===== src/rtl/wta_pkg.sv =====
// Shared constants for the write-to-bus source selector: select codes and
// default widths/masks used by wta_bus_mux_reg and its output stage.
package wta_pkg;

  localparam int NUM_SRC_DEFAULT = 16;
  localparam int DATA_W_DEFAULT  = 16;
  localparam logic [15:0] NARROW_MASK_DEFAULT = 16'h00EE;

  typedef enum logic [3:0] {
    SEL_NONE = 4'd0,
    SEL_N    = 4'd1,
    SEL_M    = 4'd2,
    SEL_P    = 4'd3,
    SEL_R1   = 4'd4,
    SEL_ROW  = 4'd5,
    SEL_COL  = 4'd6,
    SEL_CURR = 4'd7,
    SEL_SUM  = 4'd8,
    SEL_STA  = 4'd9,
    SEL_STB  = 4'd10,
    SEL_STC  = 4'd11,
    SEL_A    = 4'd12,
    SEL_B    = 4'd13,
    SEL_R    = 4'd14
  } wta_sel_e;

endpackage


===== src/rtl/wta_out_stage.sv =====
// One-entry registered output stage with valid/ready, hold-or-clear idle
// behaviour, an illegal-select pulse and a wrapping completed-transfer count.
module wta_out_stage
  import wta_pkg::*;
#(
  parameter int DATA_W    = DATA_W_DEFAULT,
  parameter bit HOLD_MODE = 1'b1
) (
  input  logic              clk,
  input  logic              rst_n,
  input  logic              in_valid,
  input  logic [DATA_W-1:0] in_data,
  input  logic              in_err,
  output logic              in_ready,
  output logic [DATA_W-1:0] bus_data,
  output logic              bus_valid,
  input  logic              bus_ready,
  output logic              sel_err,
  output logic [15:0]       xfer_cnt
);

  logic accept;
  logic complete;

  assign in_ready = !bus_valid || bus_ready;
  assign accept   = in_valid && in_ready;
  assign complete = bus_valid && bus_ready;

  // A completion and a new accept in the same cycle keep bus_valid high.
  always_ff @(posedge clk or negedge rst_n) begin
    if (!rst_n) begin
      bus_data  <= '0;
      bus_valid <= 1'b0;
      sel_err   <= 1'b0;
      xfer_cnt  <= '0;
    end else begin
      sel_err <= accept && in_err;
      if (complete) begin
        xfer_cnt <= xfer_cnt + 16'd1;
      end
      if (accept) begin
        bus_data  <= in_data;
        bus_valid <= 1'b1;
      end else if (complete) begin
        bus_valid <= 1'b0;
        if (HOLD_MODE == 1'b0) begin
          bus_data <= '0;
        end
      end else if (!bus_valid && (HOLD_MODE == 1'b0)) begin
        bus_data <= '0;
      end
    end
  end

endmodule


===== src/rtl/wta_bus_mux_reg.sv =====
// Registered write-to-bus selector: picks one source slot, zero-extends narrow
// sources, and hands the word to the output stage behind valid/ready.
module wta_bus_mux_reg
  import wta_pkg::*;
#(
  parameter int NUM_SRC = NUM_SRC_DEFAULT,
  parameter int DATA_W  = DATA_W_DEFAULT,
  parameter int SEL_W   = $clog2(NUM_SRC),
  parameter logic [NUM_SRC-1:0] NARROW_MASK = NUM_SRC'(NARROW_MASK_DEFAULT),
  parameter bit HOLD_MODE = 1'b1
) (
  input  logic                      clk,
  input  logic                      rst_n,
  input  logic [NUM_SRC*DATA_W-1:0] src_data,
  input  logic                      req_valid,
  input  logic [SEL_W-1:0]          req_sel,
  output logic                      req_ready,
  output logic [DATA_W-1:0]         bus_data,
  output logic                      bus_valid,
  input  logic                      bus_ready,
  output logic                      sel_err,
  output logic [15:0]               xfer_cnt
);

  logic [DATA_W-1:0] sel_data;
  logic              sel_legal;

  // Slot 0 and codes beyond the last slot match nothing, leaving data at 0.
  always_comb begin
    sel_data  = '0;
    sel_legal = 1'b0;
    for (int i = int'(SEL_NONE) + 1; i < NUM_SRC; i++) begin
      if (req_sel == SEL_W'(i)) begin
        sel_legal = 1'b1;
        sel_data  = src_data[i*DATA_W +: DATA_W];
        if (NARROW_MASK[i]) begin
          sel_data[DATA_W-1:8] = '0;
        end
      end
    end
  end

  wta_out_stage #(
    .DATA_W    (DATA_W),
    .HOLD_MODE (HOLD_MODE)
  ) u_out_stage (
    .clk       (clk),
    .rst_n     (rst_n),
    .in_valid  (req_valid),
    .in_data   (sel_data),
    .in_err    (!sel_legal),
    .in_ready  (req_ready),
    .bus_data  (bus_data),
    .bus_valid (bus_valid),
    .bus_ready (bus_ready),
    .sel_err   (sel_err),
    .xfer_cnt  (xfer_cnt)
  );

endmodule

===== config.mk =====
export PLATFORM = asap7
export DESIGN_NAME = wta_bus_mux_reg
export DESIGN_NICKNAME = d
export VERILOG_FILES = /design/src/rtl/wta_pkg.sv /design/src/rtl/wta_out_stage.sv /design/src/rtl/wta_bus_mux_reg.sv
export SDC_FILE = /design/constraint.sdc
export NUM_CORES = 1
export LEC_CHECK = 0
export BUFFER_PORTS_ARGS = -buffer_cell BUFx2_ASAP7_75t_R
export CAP_MARGIN = 20
export CORE_MARGIN = 2
export CORE_UTILIZATION = 42
export CORNER = BC
export CTS_CLUSTER_SIZE = 24
export DETAILED_ROUTE_END_ITERATION = 10
export PLACE_DENSITY_LB_ADDON = 0.1
export SLEW_MARGIN = 5
export SYNTH_ARGS = -nofsm -noshare
export SYNTH_HDL_FRONTEND = slang
export SYNTH_SLANG_ARGS = --single-unit

===== constraint.sdc =====
# times in ps, capacitances in fF
create_clock -name clk -period 340 [get_ports clk]
set_input_delay 0 -clock clk [delete_from_list [all_inputs] [get_ports clk]]
set_output_delay 0 -clock clk [all_outputs]
set_load 3 [all_outputs]

==> results of run 1 <==
==> report_power, final <==
| group | total (W) | internal (W) | switching [W] |
|---|---|---|---|
| clock | 0.000108 | 0.0000546 | 0.0000532 |
| sequential | 0.000210 | 0.000182 | 0.0000280 |
| combinational | 0.000316 | 0.000172 | 0.000144 |
==> state kept, by name, indices dropped and copies added (netlist names) <==
signal	count
u_out_stage.sel_err	1
u_out_stage.xfer_cnt	16
u_out_stage.bus_valid	1
u_out_stage.bus_data	16
==> stage by stage <==
step,std cells,util,area [sq um]
2_1_floorplan,393,-,47.1
3_3_place_gp,680,0.608,64.7
3_5_place_dp,680,0.608,64.7
4_1_cts,716,0.635,67.6
5_1_grt,720,0.638,67.9
6_report,720,0.638,67.9
==> worst min-delay path by stage <==
stage | start | endpoint | slack [ps]
2_1_floorplan | rst_n | u_out_stage.bus_data[0] | -17
3_3_place_gp | req_valid | u_out_stage.bus_valid | 17
3_5_place_dp | req_valid | u_out_stage.bus_valid | 17
4_1_cts | src_data[241] | u_out_stage.bus_data[1] | 0.06
5_1_grt | src_data[242] | u_out_stage.bus_data[2] | 0.08
6_report | src_data[197] | u_out_stage.bus_data[5] | 0.8
==> placed cells by master (no fill, tap or decap), types with 2 or more instances in the layout <==
master,netlist,routed
AND2x2,29,29
AND3x1,12,12
AND4x1,2,2
AO21x1,46,46
AO221x1,24,24
AO222x2,4,4
AO22x1,28,28
AO32x1,9,9
AO33x2,7,7
AOI211x1,4,4
AOI21x1,2,2
AOI22x1,3,3
BUFx2,23,271
DFFASRHQNx1,34,34
INVx1,45,45
NAND2x1,4,4
NOR2x1,7,7
OA211x2,2,2
OA21x2,17,17
OA22x2,12,12
OAI21x1,4,4
OR2x2,5,5
OR3x1,12,12
OR4x1,6,6
OR5x1,5,5
TIEHIx1,1,34
XNOR2x2,11,11
==> final cells by class <==
class / instances / share of cell area
Tie cell: 34 / 0.0219
Multi-Input combinational cell: 257 / 0.428
Clock inverter: 1 / 0.00129
Sequential cell: 34 / 0.190
Timing Repair Buffer: 266 / 0.286
Clock buffer: 7 / 0.0114
Inverter: 45 / 0.0290
Tap cell: 76 / 0.0327
==> routing by layer <==
metal	wire length [um]	up-vias
M5	226	0
M1	-	1907
M7	0	-
M3	765	453
M4	253	171
M2	553	2523
M6	0	0
==> cells by family after synthesis <==
group,synth area share
AO/OA/AOI/OAI,0.431
XOR/XNOR,0.0425
buffers and inverters,0.0799
flip-flops,0.283
other,0.000959
AND/OR/NAND/NOR,0.163
==> critical path, delay by kind of cell (launching register included) <==
kind / cells / cell delay, ps
and+or+nand+nor: 6 / 182
DFF: 1 / 52
xor gates and xnor gates: 1 / 17
==> repair_timing <==
item	4_1_cts	5_1_grt
hold buffers	28	4
endpoints found under the hold margin	47	2
setup endpoints to repair	0	0
==> flow_summary.toml, run 1 <==
[run_status]
status = "completed"

[synth]
ys_ff_latch = 34
ys_seq_area_frac = 0.283
syn-cell-area_sq_um = 45.6
ys_warn_count = 1
synthTopCellsByCount = "AO21x1 (46), INVx1 (45), DFFASRHQNx1 (34)"
yosys.area.top_type = "DFFASRHQNx1"
syn_area_per_cell_sq_um = 0.127
postSynthCellCount = 360
synth_cell_types = 29
synth_ff_type = "DFFASRHQNx1"
yosysMostFrequentCell = "AO21x1"
synth_top_area_frac = 0.283
ys_async_sr_fraction = 1.00
ys_top_cells_by_area = "DFFASRHQNx1 (28%), AO21x1 (8.8%), AO22x1 (8.1%)"

[drt]
drt_wl_total_um = 1800
drt_first_pass_iters = 4
via_per_inst = 7.02
drt-initial-drc-count = 138
wl_per_cell_um = 2.50
antenna_left = 0
drc = 0
via_count = 5054

[sta]
fin_worst_skew_ps = 3.35
rsz0062_at_grt = "no"
fmax_ghz = 3.78
period_minus_slack_ps = 264
holdWs_ps = 0.833
max_slew_margin = 0.595
timing.final.ws_setup_ps = 75.6
fin_crit_sh = 0.778
setup_viol = 0
fin_tns_setup_ps = 0
hold_viol = 0
tightest_slew_ps = 130
slew_violations = 0

[cells_and_area]
multi_input_area_sq_um = 29.0
layout-drive-gt1-share = 0.561
final_nets = 907
area_growth_pct = 48.7
fillers = 631
num_antenna_cells = 0
register_area_sq_um = 12.9

[critical_path]
r2r_cells = 7
cp-end-kind = "flip-flop"
startpoint_type = "flip-flop"
crit_path_start = "u_out_stage.bus_valid"
worst_path_most_repeated_cell = "OR5x1"
rr_startpoint = "u_out_stage.bus_valid"
worstPathMaxFanout = 5
required_ps = 366
crit_type = "reg -> reg"
r2r_slack_ps = 76
r2r-end = "u_out_stage.xfer_cnt[15]"
worstPathArrival_ps = 290
cp_slowest_cell = "DFFASRHQNx1"
worst_path_largest_cell_delay_ps = 52
endpoint = "u_out_stage.xfer_cnt[15]"
critical_path.cell_chain = "OR2x2 > OR5x1 > OR3x1 > OR4x1 > OR5x1 > NOR2x1 > XNOR2x1"

[clock_tree]
cts_max_level = 2
cts.clk_slew.worst_paths_ps = 24
numClockSinks = 34
cts.root.buffer_cell = "BUFx2"
clk_latency_ps = 38
cts_setup_buffers = 0
cts_tree = "done"
cts_buffers = 5
clock_path_buffers = 2
cts_resized = 0

[grt]
use_m2 = 0.177
grt_pass1_vias = 4916
grt_pass1_wl_um = 2660
m3_usage = 0.183
grt_max_degree = 35
busiest_layer = "M3"
gr-total-overflow = 0
use_m4 = 0.0597
grt_usage = 0.0989

[floorplan]
initial_core_util = 0.429
die_width_um = 14.4
coreArea_sq_um = 106
rows = 38
num_io_pins = 299
die-area_sq_um = 208
die_y_um = 14.4

[placement]
pre_cts_slack_ps = 79.1
dp_hpwl_um = 1510
io_buffer_count = 234
gp_congestion = 0.576

[power_and_ir_drop]
leakage_nw = 36.8
power.density_nw_per_um2 = 9330
p_total_w = 0.000633
peakVddDrop_mv = 5.55

[hold_path]
hold_class = "in -> reg"
worstHoldPathCells = 5

[job]
drv_cap = 0
Power figures use the tool's default switching activity.
==> inputs of run 2 (changes only) <==
Clock period 340 ps to 265 ps, I/O delays scaled along.
==> flow_summary.toml, run 2 (same netlist as run 1, synthesis figures left out) <==
[run_status]
status = "completed"

[drt]
drt-initial-drc-count = 127
via_per_inst = 7.01
drc = 0
drt_wl_total_um = 1800
drt_first_pass_iters = 4
wl_per_cell_um = 2.46
via_count = 5137
antenna_left = 0

[cells_and_area]
layout-drive-gt1-share = 0.569
final_cells = 733
final_nets = 920
utilization = 0.646
top_regs = "u_out_stage.bus_data (16), u_out_stage.xfer_cnt (16)"
area_growth_pct = 50.6
final_common_cell = "BUFx2"
fillers = 639
num_antenna_cells = 0
final_cell_mix = "BUFx2 (275), AO21x1 (46), INVx1 (45), DFFASRHQNx1 (34), TIEHIx1 (34)"

[power_and_ir_drop]
peakVddDrop_mv = 6.48
power.density_nw_per_um2 = 11500
leakage_nw = 37.5

[floorplan]
die_width_um = 14.4
rows = 38
die_y_um = 14.4
num_io_pins = 299
initial_core_util = 0.429
coreArea_sq_um = 106
die-area_sq_um = 208

[grt]
grt_pass1_vias = 4909
grt_usage = 0.0989
gr-total-overflow = 0
grt_max_degree = 35
grt_pass1_wl_um = 2650

[sta]
fmax_ghz = 4.00
fin_tns_setup_ps = 0
max_slew_margin = 0.638
fin_crit_sh = 0.943
rsz0062_at_grt = "no"
slew_violations = 0
setup_viol = 0
fin_worst_skew_ps = 3.35
tightest_slew_ps = 116
period_minus_slack_ps = 250
hold_viol = 0

[critical_path]
critical_path.cell_chain = "OR2x2 > OR5x1 > OR3x1 > OR4x1 > OR5x1 > NOR2x1 > XNOR2x1"
worst_path_most_repeated_cell = "OR5x1"
r2r_cells = 7
r2r-end = "u_out_stage.xfer_cnt[15]"
worstPathArrival_ps = 277
r2r_slack_ps = 15
required_ps = 292
startpoint_type = "flip-flop"
worstPathMaxFanout = 4
cp-end-kind = "flip-flop"
worst_path_largest_cell_delay_ps = 52
cp_slowest_cell = "DFFASRHQNx1"
crit_type = "reg -> reg"
rr_startpoint = "u_out_stage.bus_valid"

[placement]
gp_congestion = 0.580
dp_hpwl_um = 1520
placed_cells = 689
io_buffer_count = 234

[clock_tree]
cts.clk_slew.worst_paths_ps = 26
numClockSinks = 34
cts.root.buffer_cell = "BUFx2"
clock_path_buffers = 2
cts_resized = 0
clk_latency_ps = 39
cts_tree = "done"
cts_max_level = 2
cts_buffers = 5

[job]
drv_cap = 0

[hold_path]
hp-start = "src_data[169]"
whs_endpoint = "u_out_stage.bus_data[9]"
worstHoldPathCells = 4
hold_class = "in -> reg"
[run 2: cell count changes in the layout (fill, tap and decap cells not counted), sizes merged]
cell / previous run / this run
BUF: 273 / 284
INV: 46 / 48
[run 2: worst max-delay path by stage]
stage / depth (start not counted) / from / end
final: 7 / u_out_stage.bus_valid / u_out_stage.xfer_cnt[15]
after CTS: 7 / u_out_stage.bus_valid / u_out_stage.xfer_cnt[15]
after floorplan: 7 / u_out_stage.bus_valid / u_out_stage.xfer_cnt[15]
after global placement: 7 / u_out_stage.bus_valid / u_out_stage.xfer_cnt[15]
after detailed placement: 7 / u_out_stage.bus_valid / u_out_stage.xfer_cnt[15]
after global routing: 7 / u_out_stage.bus_valid / u_out_stage.xfer_cnt[15]
[run 2: area by class of cell]
cell class	count	area [sq um]	area share
timing repair buffer	279	20.5	0.298
clock inverter	3	0.248	0.00361
multi-input combinational	257	29.0	0.423
tap	76	2.22	0.0323
clock buffer	5	0.365	0.00531
inverter	45	1.97	0.0287
tie	34	1.49	0.0217
sequential	34	12.9	0.188
[run 2: layer usage]
metal,track usage,vias to the layer above,routed length (um)
M6,0,0,0
M1,-,1933,-
M5,0.0751,0,235
M4,0.0591,172,263
M2,0.179,2560,547
M3,0.179,472,755
M7,0,-,0
[run 2: stage by stage]
step | power (W) | area [sq um] | hold slack [ps] | worst slack (ps)
2_1_floorplan | 0.000520 | 47.1 | -16.9 | 15.1
3_3_place_gp | 0.000666 | 65.4 | 16.8 | 22.4
3_5_place_dp | 0.000670 | 65.4 | 17.4 | 20.1
4_1_cts | 0.000793 | 68.6 | 0.625 | 16.1
5_1_grt | 0.000819 | 68.7 | 0.413 | 11.4
6_report | 0.000790 | 68.7 | 2.11 | 15.0
[run 2: power breakdown]
part | internal (W) | leakage, nW | total (W) | switching [W]
clock network | 0.0000330 | 0.397 | 0.000108 | 0.0000746
logic | 0.000226 | 33.1 | 0.000412 | 0.000186
registers | 0.000233 | 4.01 | 0.000270 | 0.0000372
[run 2: worst max-delay path: cells and delay by family (launching register included)]
kind / cells / cell delay, ps
xor+xnor: 1 / 16
flops: 1 / 52
simple gates: 6 / 168
[run 2: what timing repair did]
item | 4_1_cts | 5_1_grt
endpoints found under the hold margin | 47 | 1
setup buffers | 0 | 0
hold buffers | 35 | 1
==> inputs of run 3 (changes only) <==
Clock period 265 ps to 300 ps, I/O delays scaled along.
==> flow_summary.toml, run 3 (same netlist as run 1, synthesis figures left out) <==
[run_status]
status = "completed"

[power_and_ir_drop]
p_int_w = 0.000464
peakVddDrop_mv = 7.27
power.density_nw_per_um2 = 10500
leakage_nw = 37.1
comb_power_share = 0.499
p_total_w = 0.000719
power_frac_seq = 0.331
pwr-share-clk = 0.170
switchingPower_w = 0.000255
switching_share = 0.354

[critical_path]
worstPathMaxFanout = 5
worst_path_most_repeated_cell = "OR5x1"
r2r_cells = 7
required_ps = 326
critical-path-top-delay-family = "simple AND/OR/NAND/NOR gates"
endpoint = "u_out_stage.xfer_cnt[15]"
crit_path_start = "u_out_stage.bus_valid"
crit_type = "reg -> reg"
crit_buf_inv = 0
startpoint_type = "flip-flop"
r2r_slack_ps = 37
cp-end-kind = "flip-flop"
worstPathArrival_ps = 290
cp.depth = 7
worst_path_largest_cell_delay_ps = 51
r2r-end = "u_out_stage.xfer_cnt[15]"
rr_startpoint = "u_out_stage.bus_valid"
critical_path.cell_chain = "OR2x2 > OR5x1 > OR3x1 > OR4x1 > OR5x1 > NOR2x1 > XNOR2x1"
cp_slowest_cell = "DFFASRHQNx1"

[drt]
route.m3.wl_um = 776
top_layer_used = "M5"
drt_wl_total_um = 1790
via_count = 5151
drc = 0
wl_m4_um = 269
antenna_left = 0
drt_first_pass_iters = 4
via_per_inst = 7.10
drt-initial-drc-count = 166
wl_per_cell_um = 2.47
m2_length_um = 529

[floorplan]
rows = 38
coreArea_sq_um = 106
num_io_pins = 299
die_width_um = 14.4
die-area_sq_um = 208
initial_core_util = 0.429
die_y_um = 14.4

[grt]
grt_max_degree = 35
grt_pass1_vias = 4987
gr-total-overflow = 0
grt_usage = 0.0982
grt_pass1_wl_um = 2630

[sta]
tightest_slew_ps = 115
setup_viol = 0
fin_tns_setup_ps = 0
slew_violations = 0
period_minus_slack_ps = 263
fmax_ghz = 3.80
fin_crit_sh = 0.877
max_slew_margin = 0.642
rsz0062_at_grt = "no"
hold_viol = 0
fin_worst_skew_ps = 2.25

[clock_tree]
cts_setup_buffers = 0
cts_max_level = 2
cts_tree = "done"
cts_resized = 0
clock_path_buffers = 2
numClockSinks = 34
clk_latency_ps = 38
cts_buffers = 5
cts.clk_slew.worst_paths_ps = 23
postCtsHoldBufs = 31
cts.root.buffer_cell = "BUFx2"

[placement]
dp_hpwl_um = 1500
io_buffer_count = 234
gp_congestion = 0.574

[cells_and_area]
final_cell_mix = "BUFx2 (274), AO21x1 (46), INVx1 (45), DFFASRHQNx1 (34), TIEHIx1 (34)"
register_area_sq_um = 12.9
num_antenna_cells = 0
fillers = 622
final_nets = 912
area_growth_pct = 49.6
final_common_cell = "BUFx2"
layout-drive-gt1-share = 0.564
top_regs = "u_out_stage.bus_data (16), u_out_stage.xfer_cnt (16)"
multi_input_area_sq_um = 29.0

[hold_path]
hold_class = "in -> reg"

[job]
drv_cap = 0
-- run 3: changes by cell type in the layout (fill, tap and decap cells not counted) --
cell	before	now
BUFx12	0	1
INVx5	1	0
BUFx3	9	2
INVx3	2	0
BUFx8	0	1
BUFx2	275	274
INVx4	0	1
-- run 3: layout make-up --
class | instances | share of cell area
multi-input cells | 257 | 0.426
clock inverters | 1 | 0.00128
clock buffers | 7 | 0.0113
flip-flops and latches | 34 | 0.189
tie cells | 34 | 0.0218
inverters | 45 | 0.0288
repair buffers | 271 | 0.290
well taps | 76 | 0.0325
-- run 3: metal layers --
metal / GRT usage / up-vias
M2: 0.174 / 2573
M5: 0.0714 / 0
M7: 0 / -
M4: 0.0600 / 168
M3: 0.182 / 493
M6: 0 / 0
M1: - / 1917
-- run 3: worst reg2reg max path, stage by stage (launching register included) --
cell	delay, ps
DFFASRHQNx1	51
OR2x2	21
OR5x1	44
OR3x1	33
OR4x1	32
OR5x1	40
NOR2x1	13
XNOR2x1	17
-- run 3: worst min-delay path by stage --
stage / start / depth (start not counted) / end
after floorplan: rst_n / 0 / u_out_stage.bus_data[0]
after global placement: req_valid / 2 / u_out_stage.bus_valid
after detailed placement: req_valid / 2 / u_out_stage.bus_valid
after CTS: src_data[225] / 4 / u_out_stage.bus_data[1]
after global routing: src_data[183] / 4 / u_out_stage.bus_data[7]
final: src_data[183] / 4 / u_out_stage.bus_data[7]
-- run 3: stage by stage --
stage	utilization	area [sq um]	cells	setup slack (ps)	hold WS, ps
floorplan	-	47.1	393	50.1	-16.9
global placement	0.610	64.8	682	42.1	16.9
detailed placement	0.610	64.8	682	39.2	16.9
CTS	0.639	68.0	721	36.5	0.355
global route	0.642	68.2	725	28.7	-0.0639
finish	0.642	68.2	725	36.9	1.58
-- run 3: power by group through the flow --
stage | Clock [W] | Sequential (W) | Combinational, W
floorplan | 0 | 0.000239 | 0.000220
global placement | 0 | 0.000242 | 0.000343
detailed placement | 0 | 0.000243 | 0.000345
CTS | 0.000124 | 0.000238 | 0.000360
global route | 0.000128 | 0.000241 | 0.000376
finish | 0.000122 | 0.000238 | 0.000359
